===== src/rtl/usb_pkg.sv =====
// Shared types and line encodings for the USB transmit path.
// Provides line/FSM enums, pin encodings and the NRZI helper.
package usb_pkg;

   typedef enum logic [1:0] {
      J,
      K,
      SE0
   } line_state_t;

   typedef enum logic [2:0] {
      IDLE,
      SYNC,
      DATA,
      STUFF,
      EOP_SE0,
      EOP_J
   } tx_state_t;

   // {d_plus, d_minus}
   localparam logic [1:0] PINS_J   = 2'b10;
   localparam logic [1:0] PINS_K   = 2'b01;
   localparam logic [1:0] PINS_SE0 = 2'b00;

   function automatic logic [1:0] line_pins(input line_state_t l);
      logic [1:0] p;
      case (l)
         J:       p = PINS_J;
         K:       p = PINS_K;
         default: p = PINS_SE0;
      endcase
      return p;
   endfunction

   // NRZI: a 1 holds the level, a 0 toggles it.
   function automatic line_state_t nrzi(input line_state_t l,
                                        input logic b);
      line_state_t n;
      if (b)
         n = l;
      else if (l == J)
         n = K;
      else
         n = J;
      return n;
   endfunction

endpackage


===== src/rtl/usb_tx_bit_timer.sv =====
// Line bit timer: counts 0..CLKS_PER_BIT-1 while enabled.
// Ports: clk, nRST (sync, active-low), en, bit_strobe (terminal count).
module usb_tx_bit_timer #(
   parameter int CLKS_PER_BIT = 4
) (
   input  logic clk,
   input  logic nRST,
   input  logic en,
   output logic bit_strobe
);

   localparam int CW = $clog2(CLKS_PER_BIT);
   localparam logic [CW-1:0] LAST = CW'(CLKS_PER_BIT - 1);

   logic [CW-1:0] cnt;

   always_ff @(posedge clk) begin
      if (!nRST || !en)
         cnt <= '0;
      else if (cnt == LAST)
         cnt <= '0;
      else
         cnt <= cnt + 1'b1;
   end

   assign bit_strobe = en && (cnt == LAST);

endmodule


===== src/rtl/usb_tx_engine.sv =====
// USB FS/HS transmit engine: SYNC, LSB-first serialise, stuff, NRZI, EOP.
// Ports: byte stream in (tx_data/valid/last/ready), tx_abort,
// line out (d_plus_out/d_minus_out), tx_1_rx_0, tx_busy, tx_error.
module usb_tx_engine
   import usb_pkg::*;
#(
   parameter int CLKS_PER_BIT = 4,
   parameter int SYNC_BITS    = 8,
   parameter int STUFF_LIMIT  = 6,
   parameter int EOP_SE0_BITS = 2
) (
   input  logic       clk,
   input  logic       nRST,
   input  logic [7:0] tx_data,
   input  logic       tx_valid,
   input  logic       tx_last,
   input  logic       tx_abort,
   output logic       tx_ready,
   output logic       d_plus_out,
   output logic       d_minus_out,
   output logic       tx_1_rx_0,
   output logic       tx_busy,
   output logic       tx_error
);

   localparam int SW = $clog2(SYNC_BITS + 1);
   localparam int OW = $clog2(STUFF_LIMIT + 1);
   localparam int EW = $clog2(EOP_SE0_BITS + 1);
   localparam logic [SW-1:0] SYNC_LAST = SW'(SYNC_BITS - 1);
   localparam logic [SW-1:0] SYNC_PRE  = SW'(SYNC_BITS - 2);
   localparam logic [OW-1:0] ONES_MAX  = OW'(STUFF_LIMIT);
   localparam logic [EW-1:0] EOP_LAST  = EW'(EOP_SE0_BITS - 1);

   tx_state_t   state, state_n;
   line_state_t line, line_n;
   logic [SW-1:0] sync_cnt, sync_n;
   logic [2:0]    bit_idx, bit_n;
   logic [7:0]    shift, shift_n;
   logic          cur_last, last_n;
   logic [OW-1:0] ones, ones_n, ones_i;
   logic [EW-1:0] eop_cnt, eop_n;
   logic [7:0]    hold_data, hold_data_n;
   logic          hold_full, hold_full_n;
   logic          hold_last, hold_last_n;
   logic          closed, closed_n;
   logic          abort_pend, abort_n;
   logic          err, err_n;

   logic       strobe;
   logic       in_pkt, accept, abort_now, abort_go;
   logic       adv, load_hold, load_byp, go_eop;
   logic [7:0] new_byte;
   logic       new_last;

   usb_tx_bit_timer #(
      .CLKS_PER_BIT(CLKS_PER_BIT)
   ) u_timer (
      .clk       (clk),
      .nRST      (nRST),
      .en        (state != IDLE),
      .bit_strobe(strobe)
   );

   assign in_pkt    = (state == SYNC) || (state == DATA) || (state == STUFF);
   assign tx_ready  = !hold_full && !closed &&
                      (state != EOP_SE0) && (state != EOP_J);
   assign accept    = tx_valid && tx_ready;
   assign abort_now = tx_abort && in_pkt;
   // Abort is latched until the current bit finishes, then jumps to EOP.
   assign abort_go  = strobe && in_pkt && (abort_pend || tx_abort);

   always_ff @(posedge clk) begin
      if (!nRST) begin
         state      <= IDLE;
         line       <= J;
         sync_cnt   <= '0;
         bit_idx    <= '0;
         shift      <= '0;
         cur_last   <= 1'b0;
         ones       <= '0;
         eop_cnt    <= '0;
         hold_data  <= '0;
         hold_full  <= 1'b0;
         hold_last  <= 1'b0;
         closed     <= 1'b0;
         abort_pend <= 1'b0;
         err        <= 1'b0;
      end else begin
         state      <= state_n;
         line       <= line_n;
         sync_cnt   <= sync_n;
         bit_idx    <= bit_n;
         shift      <= shift_n;
         cur_last   <= last_n;
         ones       <= ones_n;
         eop_cnt    <= eop_n;
         hold_data  <= hold_data_n;
         hold_full  <= hold_full_n;
         hold_last  <= hold_last_n;
         closed     <= closed_n;
         abort_pend <= abort_n;
         err        <= err_n;
      end
   end

   always_comb begin
      state_n   = state;
      line_n    = line;
      sync_n    = sync_cnt;
      bit_n     = bit_idx;
      shift_n   = shift;
      last_n    = cur_last;
      ones_n    = ones;
      ones_i    = '0;
      eop_n     = eop_cnt;
      abort_n   = abort_pend;
      err_n     = 1'b0;
      adv       = 1'b0;
      load_hold = 1'b0;
      load_byp  = 1'b0;
      go_eop    = 1'b0;
      new_byte  = hold_data;
      new_last  = hold_last;

      unique case (state)
         IDLE: begin
            if (accept) begin
               state_n = SYNC;
               line_n  = K;
               sync_n  = '0;
            end
         end
         SYNC: begin
            if (abort_go) begin
               go_eop = 1'b1;
            end else if (strobe) begin
               if (sync_cnt == SYNC_LAST) begin
                  load_hold = 1'b1;
                  // trailing SYNC 1 counts toward stuffing
                  ones_n    = OW'(1);
               end else begin
                  sync_n = sync_cnt + 1'b1;
                  line_n = nrzi(line, sync_cnt == SYNC_PRE);
               end
            end
         end
         DATA: begin
            if (abort_go) begin
               go_eop = 1'b1;
            end else if (strobe) begin
               ones_i = shift[0] ? ones + 1'b1 : '0;
               if (ones_i == ONES_MAX) begin
                  state_n = STUFF;
                  line_n  = nrzi(line, 1'b0);
                  ones_n  = '0;
               end else begin
                  ones_n = ones_i;
                  adv    = 1'b1;
               end
            end
         end
         STUFF: begin
            if (abort_go) begin
               go_eop = 1'b1;
            end else if (strobe) begin
               ones_n = '0;
               adv    = 1'b1;
            end
         end
         EOP_SE0: begin
            if (strobe) begin
               if (eop_cnt == EOP_LAST) begin
                  state_n = EOP_J;
                  line_n  = J;
               end else begin
                  eop_n = eop_cnt + 1'b1;
               end
            end
         end
         EOP_J: begin
            if (strobe) begin
               state_n = IDLE;
               line_n  = J;
            end
         end
         default: state_n = IDLE;
      endcase

      // Move to the next data bit, or handle the byte boundary.
      if (adv) begin
         if (bit_idx != 3'd7) begin
            state_n = DATA;
            bit_n   = bit_idx + 1'b1;
            shift_n = {1'b0, shift[7:1]};
            line_n  = nrzi(line, shift[1]);
         end else if (hold_full) begin
            load_hold = 1'b1;
         end else if (accept) begin
            load_byp = 1'b1;
         end else begin
            go_eop = 1'b1;
            err_n  = !cur_last;
         end
      end

      if (load_byp) begin
         new_byte = tx_data;
         new_last = tx_last;
      end

      if (load_hold || load_byp) begin
         state_n = DATA;
         bit_n   = '0;
         shift_n = new_byte;
         last_n  = new_last;
         line_n  = nrzi(line, new_byte[0]);
      end

      if (go_eop) begin
         state_n = EOP_SE0;
         line_n  = SE0;
         eop_n   = '0;
         abort_n = 1'b0;
      end

      if (abort_now) begin
         err_n = 1'b1;
         if (!abort_go)
            abort_n = 1'b1;
      end
   end

   always_comb begin
      hold_full_n = hold_full;
      hold_data_n = hold_data;
      hold_last_n = hold_last;
      closed_n    = closed;
      if (load_hold)
         hold_full_n = 1'b0;
      if (accept && !load_byp && !abort_now) begin
         hold_full_n = 1'b1;
         hold_data_n = tx_data;
         hold_last_n = tx_last;
      end
      if (accept && tx_last)
         closed_n = 1'b1;
      // An aborted packet takes no further bytes.
      if (abort_now) begin
         hold_full_n = 1'b0;
         closed_n    = 1'b1;
      end
      if (state_n == IDLE)
         closed_n = 1'b0;
   end

   assign tx_busy   = (state != IDLE);
   assign tx_1_rx_0 = tx_busy;
   assign tx_error  = err;
   assign {d_plus_out, d_minus_out} = tx_busy ? line_pins(line) : 2'b00;

endmodule


===== config.mk =====
export PLATFORM = ihp-sg13g2
export DESIGN_NAME = usb_tx_engine
export DESIGN_NICKNAME = d
export VERILOG_FILES = /design/src/rtl/usb_pkg.sv /design/src/rtl/usb_tx_bit_timer.sv /design/src/rtl/usb_tx_engine.sv
export SDC_FILE = /design/constraint.sdc
export NUM_CORES = 1
export LEC_CHECK = 0
export BUFFER_PORTS_ARGS = -buffer_cell sg13g2_buf_2
export CORE_MARGIN = 30
export CORE_UTILIZATION = 60
export DETAILED_ROUTE_END_ITERATION = 8
export GPL_ROUTABILITY_DRIVEN = 0
export PLACE_DENSITY = 0.82
export SYNTH_ARGS = -nofsm -noshare
export SYNTH_HDL_FRONTEND = slang
export SYNTH_HIERARCHICAL = 1
export SYNTH_SLANG_ARGS = --single-unit

===== constraint.sdc =====
create_clock -name clk -period 2.21 [get_ports clk]
set_input_delay 0.442 -clock clk [delete_from_list [all_inputs] [get_ports clk]]
set_output_delay 0.442 -clock clk [all_outputs]
set_load 0.05 [all_outputs]

==> impl_metrics.csv, run 1 <==
group,metric,value,unit
clock_network,cts_resized,0,
sta,grt_setup_unrepaired,"false",
global_route,grt_pass1_wl,12.83,mm
logic_synthesis,syn_area,4405,um^2
floorplan,die_area,21220,um^2
logic_synthesis,synth_area_leaders,"dfrbpq_1 46%, mux2_1 8.2%, a21oi_1 6.0%, nand2_1 4.0%, nor2_1 4.0%",
routing,via_per_inst,5.958,
logic_synthesis,yosysUniqueCellTypes,34,
logic_synthesis,synth_top_area_share,45.59,%
clock_network,cts_buffers,9,
clock_network,cts_tree,"built",
sta,max_freq,528.8,MHz
layout,insertedDiodeCount,0,
logic_synthesis,synth_seq_cells,41,
power,pwr_density_cell,305.2,nW/um^2
power,p_leak,149.0,nW
sta,fin_crit_sh,85.57,%
clock_network,cts_hold_buffers,0,
clock_network,cts_root_buf,"buf_4",
worst_hold_path,hp-class,"reg2reg",
critical_path,rrSetupSlack,320,ps
floorplan,coreArea,7105,um^2
sta,finalCriticalPeriod,1891,ps
clock_network,clk_pin_slew,40,ps
logic_synthesis,synth_most_common_cell,"dfrbpq_1",
clock_network,htreeDepth,3,
sta,finalSetupViolCount,0,
logic_synthesis,synthFlopType,"dfrbpq_1",
placed_design,portBuffers,18,
layout,final_nets,361,
routing,drt_iter0_drc,225,
floorplan,initial_core_util,62.00,%
critical_path,critPathArrivalTime,1990,ps
sta,timing.final.ws_setup,319.0,ps
clock_network,clock_latency,230,ps
floorplan,ios,19,
layout,area_growth,13.06,%
critical_path,end_kind,"flip-flop",
sta,slew_headroom,85.34,%
logic_synthesis,syn_inst,278,
floorplan,die_x,145.7,um
routing,totalWireLength,7.704,mm
sta,hold_violations,0,
critical_path,crit_type,"reg2reg",
sta,clock_skew,4.028,ps
layout,drive_gt1_share,10.48,%
job,max_cap_viol_count,0,
logic_synthesis,synthMuxAreaShare,8.238,%
power,max-vdd-ir-drop,2748,uV
logic_synthesis,seq_area_frac_synth,45.59,%
critical_path,required,2310,ps
placed_design,dpl.hpwl,5.982,mm
routing,routedWlPerCell,21.82,um
layout,fin_cells,353,
critical_path,start_kind,"flip-flop",
logic_synthesis,syn-mean-instance-area,15.85,um^2
sta,tns,0,ps
logic_synthesis,synth_top_area_cell,"dfrbpq_1",
logic_synthesis,synth_comb_area_leader,"simple AND/OR/NAND/NOR gates",
placed_design,dp.cells,337,
clock_network,cts.path.max_buffers,2,
placed_design,pre_cts_ws,305.0,ps
floorplan,die_h,145.7,um
clock_network,cts_setup_buffers,0,
logic_synthesis,yosys.area_share.simple,28.21,%
floorplan,num_rows,22,
routing,firstDrtPassIters,4,
run_status,status,"finished clean",
sta,tightest_slew,367.6,ps
clock_network,clock_sinks,41,
global_route,grt_max_degree,9,
sta,drv_fanout,0,
routing,num_vias,2103,
global_route,gr-total-overflow,0,
logic_synthesis,synth_xor_area_share,0.3295,%
logic_synthesis,yosys-top-cells-count,"41 x dfrbpq_1, 29 x a21oi_1, 24 x nand2_1, 24 x nor2_1, 20 x mux2_1",
logic_synthesis,synth-compound-area-share,12.23,%
critical_path,crit_fanout,8,
global_route,antenna_found_initial,0,
global_route,grt_pass1_vias,2180,
routing,remaining_drc_errors,0,
global_route,grtUsageTotal,5.167,%
routing,ant_nets,0,
logic_synthesis,ys_warn_count,4,
sta,maxSlewViolCount,0,
floorplan,tap_cells,0,
worst max-delay path: stages, from the launching register on:
cell and delay [ps]:
dfrbpq_1 260, nor3_1 80, inv_1 90, and3_1 180
nand4_1 350, nor4_1 300, nor2_2 170, buf_1 160
nand2b_1 110, a21oi_1 70
cell type report:
| class | instances | area, um^2 |
|---|---|---|
| clock buffers | 9 | 130.6 |
| repair buffers | 32 | 264.9 |
| clock inverters | 7 | 38.10 |
| fillers | 371 | 2125 |
| flip-flops and latches | 41 | 2009 |
| multi-input cells | 208 | 2159 |
| inverters | 15 | 81.65 |
| tie cells | 41 | 297.6 |
layout by cell type, fill, tap and decap left out:
master,count
o21ai_1,10
nor4_2,1
buf_2,18
and2_1,11
nor2b_1,6
dfrbpq_1,41
xnor2_1,1
nand3_1,13
nor3_2,3
nor2_1,24
a21o_1,2
buf_1,14
nand2b_2,2
buf_4,9
tiehi,41
a21oi_1,29
nor4_1,3
and3_1,2
nor2_2,3
inv_1,22
nand2_1,24
a22oi_1,4
nor2b_2,1
or4_1,2
nand4_1,6
or2_1,1
and4_1,2
mux2_1,20
nand2b_1,12
nand3b_1,2
a221oi_1,8
or3_1,2
nor3_1,14
through the flow:
step / hold WS, ps / power (mW) / area (um^2) / utilization (%)
after floorplan: 253.2 / 1.154 / 4688 / -
after global placement: 275.1 / 1.195 / 4812 / 67.72
after detailed placement: 272.8 / 1.196 / 4812 / 67.72
after CTS: 286.1 / 1.529 / 4981 / 70.10
after global routing: 319.1 / 1.575 / 4981 / 70.10
final: 287.5 / 1.520 / 4981 / 70.10
cell families (layout without fill, tap and decap cells):
family                    count (synthesis)  after routing
AOI/OAI and AO/OA                        53             53
buffers and inverters                    27             63
muxes                                    20             20
other                                     2             41
DFF                                      41             41
xor gates and xnor gates                  1              1
and+or+nand+nor                         134            134
power breakdown:
part / total (mW) / switching [mW] / internal (mW)
clock network: 0.334 / 0.175 / 0.159
logic: 0.143 / 0.0871 / 0.0561
registers: 1.04 / 0.0119 / 1.03
metal layers:
layer   global-route usage (%)  vias to the layer above  share of wire, %  routed length (um)
Metal3                   8.205                       54                46                3550
Metal1                       -                     1109                 -                   -
Metal4                 0.06293                        4               4.1                 317
Metal5                       0                        -              0.60                  46
Metal2                   12.92                      936                49                3790
registers in the layout (all words and copies together), names as in the netlist:
name and cells:
hold_data 8, shift 8, sync_cnt 4, bit_idx 3
ones 3, state 3, eop_cnt 2, line 2
u_timer/cnt 2, abort_pend 1, closed 1, cur_last 1
hold_full 1, hold_last 1, tx_error 1
final timing paths:
path                     to  cells past startpoint           start
max                shift[5]                      9        state[1]
min          u_timer/cnt[0]                      1  u_timer/cnt[0]
max reg2reg        shift[5]                      9        state[1]
min reg2reg  u_timer/cnt[0]                      1  u_timer/cnt[0]
No activity file was read; power rests on OpenSTA's default activity.
==> run 2, diff against run 1 <==
--- a/config.mk
+++ b/config.mk
@@ -11,6 +11,7 @@
 export DETAILED_ROUTE_END_ITERATION = 8
 export GPL_ROUTABILITY_DRIVEN = 0
 export PLACE_DENSITY = 0.82
+export RECOVER_POWER = 25
 export SYNTH_ARGS = -nofsm -noshare
 export SYNTH_HDL_FRONTEND = slang
 export SYNTH_HIERARCHICAL = 1
==> run 2 against run 1 <==
Against the previous run:
- fmax down 0.42%
- first-iteration DRC count up 2.7%
- critical path depth unchanged
- combinational power about the same
- sequential share of layout area up 0.18 points
- via count grew 0.62%
- largest power group unchanged
- clock power hardly changed
- register-to-register slack about the same
- die area unchanged
==> impl_metrics.csv, run 2 (synthesis results as in run 1) <==
group,metric,value,unit
run_status,status,"finished clean",
routing,wl_metal3,3.571,mm
critical_path,reg2reg_depth,9,
critical_path,crit_type,"reg2reg",
sta,grt_setup_unrepaired,"false",
global_route,grtUsageTotal,5.167,%
floorplan,tap_cells,0,
sta,tightest_slew,374.1,ps
critical_path,critPathArrivalTime,2000,ps
power,total_power,1.519,mW
sta,maxSlewViolCount,0,
placed_design,dpl.hpwl,5.982,mm
routing,via_per_inst,5.994,
critical_path,end_kind,"flip-flop",
floorplan,die_x,145.7,um
floorplan,initial_core_util,62.00,%
sta,clock_skew,3.816,ps
worst_hold_path,hp-class,"reg2reg",
power,p_switching,275.0,uW
floorplan,num_rows,22,
power,clkPwrFrac,22.1,%
placed_design,portBuffers,18,
routing,remaining_drc_errors,0,
clock_network,clk_pin_slew,40,ps
routing,drt_iter0_drc,231,
layout,reg_top3,"hold_data (8), shift (8), sync_cnt (4)",
power,power_frac_seq,68.7,%
critical_path,rrSetupSlack,310,ps
layout,insertedDiodeCount,0,
global_route,grt_pass1_vias,2180,
sta,finalSetupViolCount,0,
power,p_int,1.244,mW
global_route,grt_max_degree,9,
clock_network,clock_latency,230,ps
global_route,gr-total-overflow,0,
power,max-vdd-ir-drop,2747,uV
global_route,antenna_found_initial,0,
layout,final_nets,361,
routing,firstDrtPassIters,4,
clock_network,clock_sinks,41,
sta,tns,0,ps
global_route,grt_pass1_wl,12.83,mm
floorplan,ios,19,
power,p_leak,150.3,nW
power,p_sw_share,18.11,%
critical_path,r2r_start,"state[1]",
routing,routed-wl-metal4,309,um
layout,area_growth,12.56,%
sta,slew_headroom,85.08,%
clock_network,cts_root_buf,"buf_4",
floorplan,coreArea,7105,um^2
critical_path,crit_fanout,8,
layout,layout_common_cells,"41 x dfrbpq_1, 41 x tiehi, 29 x a21oi_1",
sta,finalCriticalPeriod,1899,ps
power,pwr_density_cell,306.3,nW/um^2
routing,ant_nets,0,
floorplan,die_h,145.7,um
critical_path,required,2310,ps
job,max_cap_viol_count,0,
routing,routedWlPerCell,21.79,um
sta,fin_crit_sh,85.92,%
clock_network,cts_resized,0,
critical_path,start_kind,"flip-flop",
clock_network,cts_tree,"built",
clock_network,cts_hold_buffers,0,
routing,num_vias,2116,
power,p_comb_share,9.2,%
critical_path,cp-startpoint,"state[1]",
clock_network,cts_buffers,9,
critical_path,r2r-end,"shift[5]",
sta,hold_violations,0,
routing,metal2Wirelength,3.771,mm
clock_network,cts.path.max_buffers,2,
routing,totalWireLength,7.691,mm
clock_network,cts_setup_buffers,0,
sta,drv_fanout,0,
critical_path,endpoint,"shift[5]",
clock_network,htreeDepth,3,
floorplan,die_area,21220,um^2
sta,max_freq,526.6,MHz
worst_hold_path,min_from,"u_timer/cnt[0]",
layout,drive_gt1_share,8.499,%
-- run 2: power by group through the flow --
stage	logic [mW]	registers, mW	clock network, mW
6_report	0.140	1.04	0.336
3_5_place_dp	0.141	1.06	0
5_1_grt	0.155	1.04	0.375
2_1_floorplan	0.100	1.05	0
3_3_place_gp	0.140	1.05	0
4_1_cts	0.142	1.04	0.345
-- run 2: final cells by class --
type                    count  area, um^2
tie cells                  41       297.6
fillers                   369        2146
clock inverters             7       38.10
inverters                  15       81.65
repair buffers             32       254.0
clock buffers               9       130.6
flip-flops and latches     41        2009
multi-input cells         208        2148
-- run 2: stage by stage --
step | utilization [%] | instance area (um^2) | hold slack (ps) | worst slack, ps | instances
CTS | 70.10 | 4981 | 286.1 | 348.1 | 353
detailed placement | 67.72 | 4812 | 272.8 | 305.0 | 337
floorplan | - | 4688 | 253.2 | 393.9 | 317
finish | 69.79 | 4959 | 287.6 | 311.1 | 353
global route | 69.79 | 4959 | 319.1 | 141.6 | 353
global placement | 67.72 | 4812 | 275.1 | 287.8 | 337
-- run 2: how the worst min path moves through the flow --
stage / to / depth (start not counted)
floorplan: u_timer/cnt[0] / 1
global placement: u_timer/cnt[0] / 1
detailed placement: u_timer/cnt[0] / 1
CTS: u_timer/cnt[0] / 1
global route: u_timer/cnt[0] / 1
finish: u_timer/cnt[0] / 1
-- run 2: layer usage --
layer / up-vias / track usage [%] / share of wire (%)
Metal5: - / 0 / 0.49
Metal4: 5 / 0.06293 / 4.0
Metal3: 67 / 8.205 / 46
Metal2: 934 / 12.92 / 49
Metal1: 1110 / - / -
-- run 2: worst max-delay path, cell delays in order, from the launching register on --
cell and delay (ps):
dfrbpq_1 260, nor3_1 80, inv_1 90, and3_1 180, nand4_1 350, nor4_1 300
nor2_2 170, buf_1 160, nand2b_1 110, a21oi_1 70
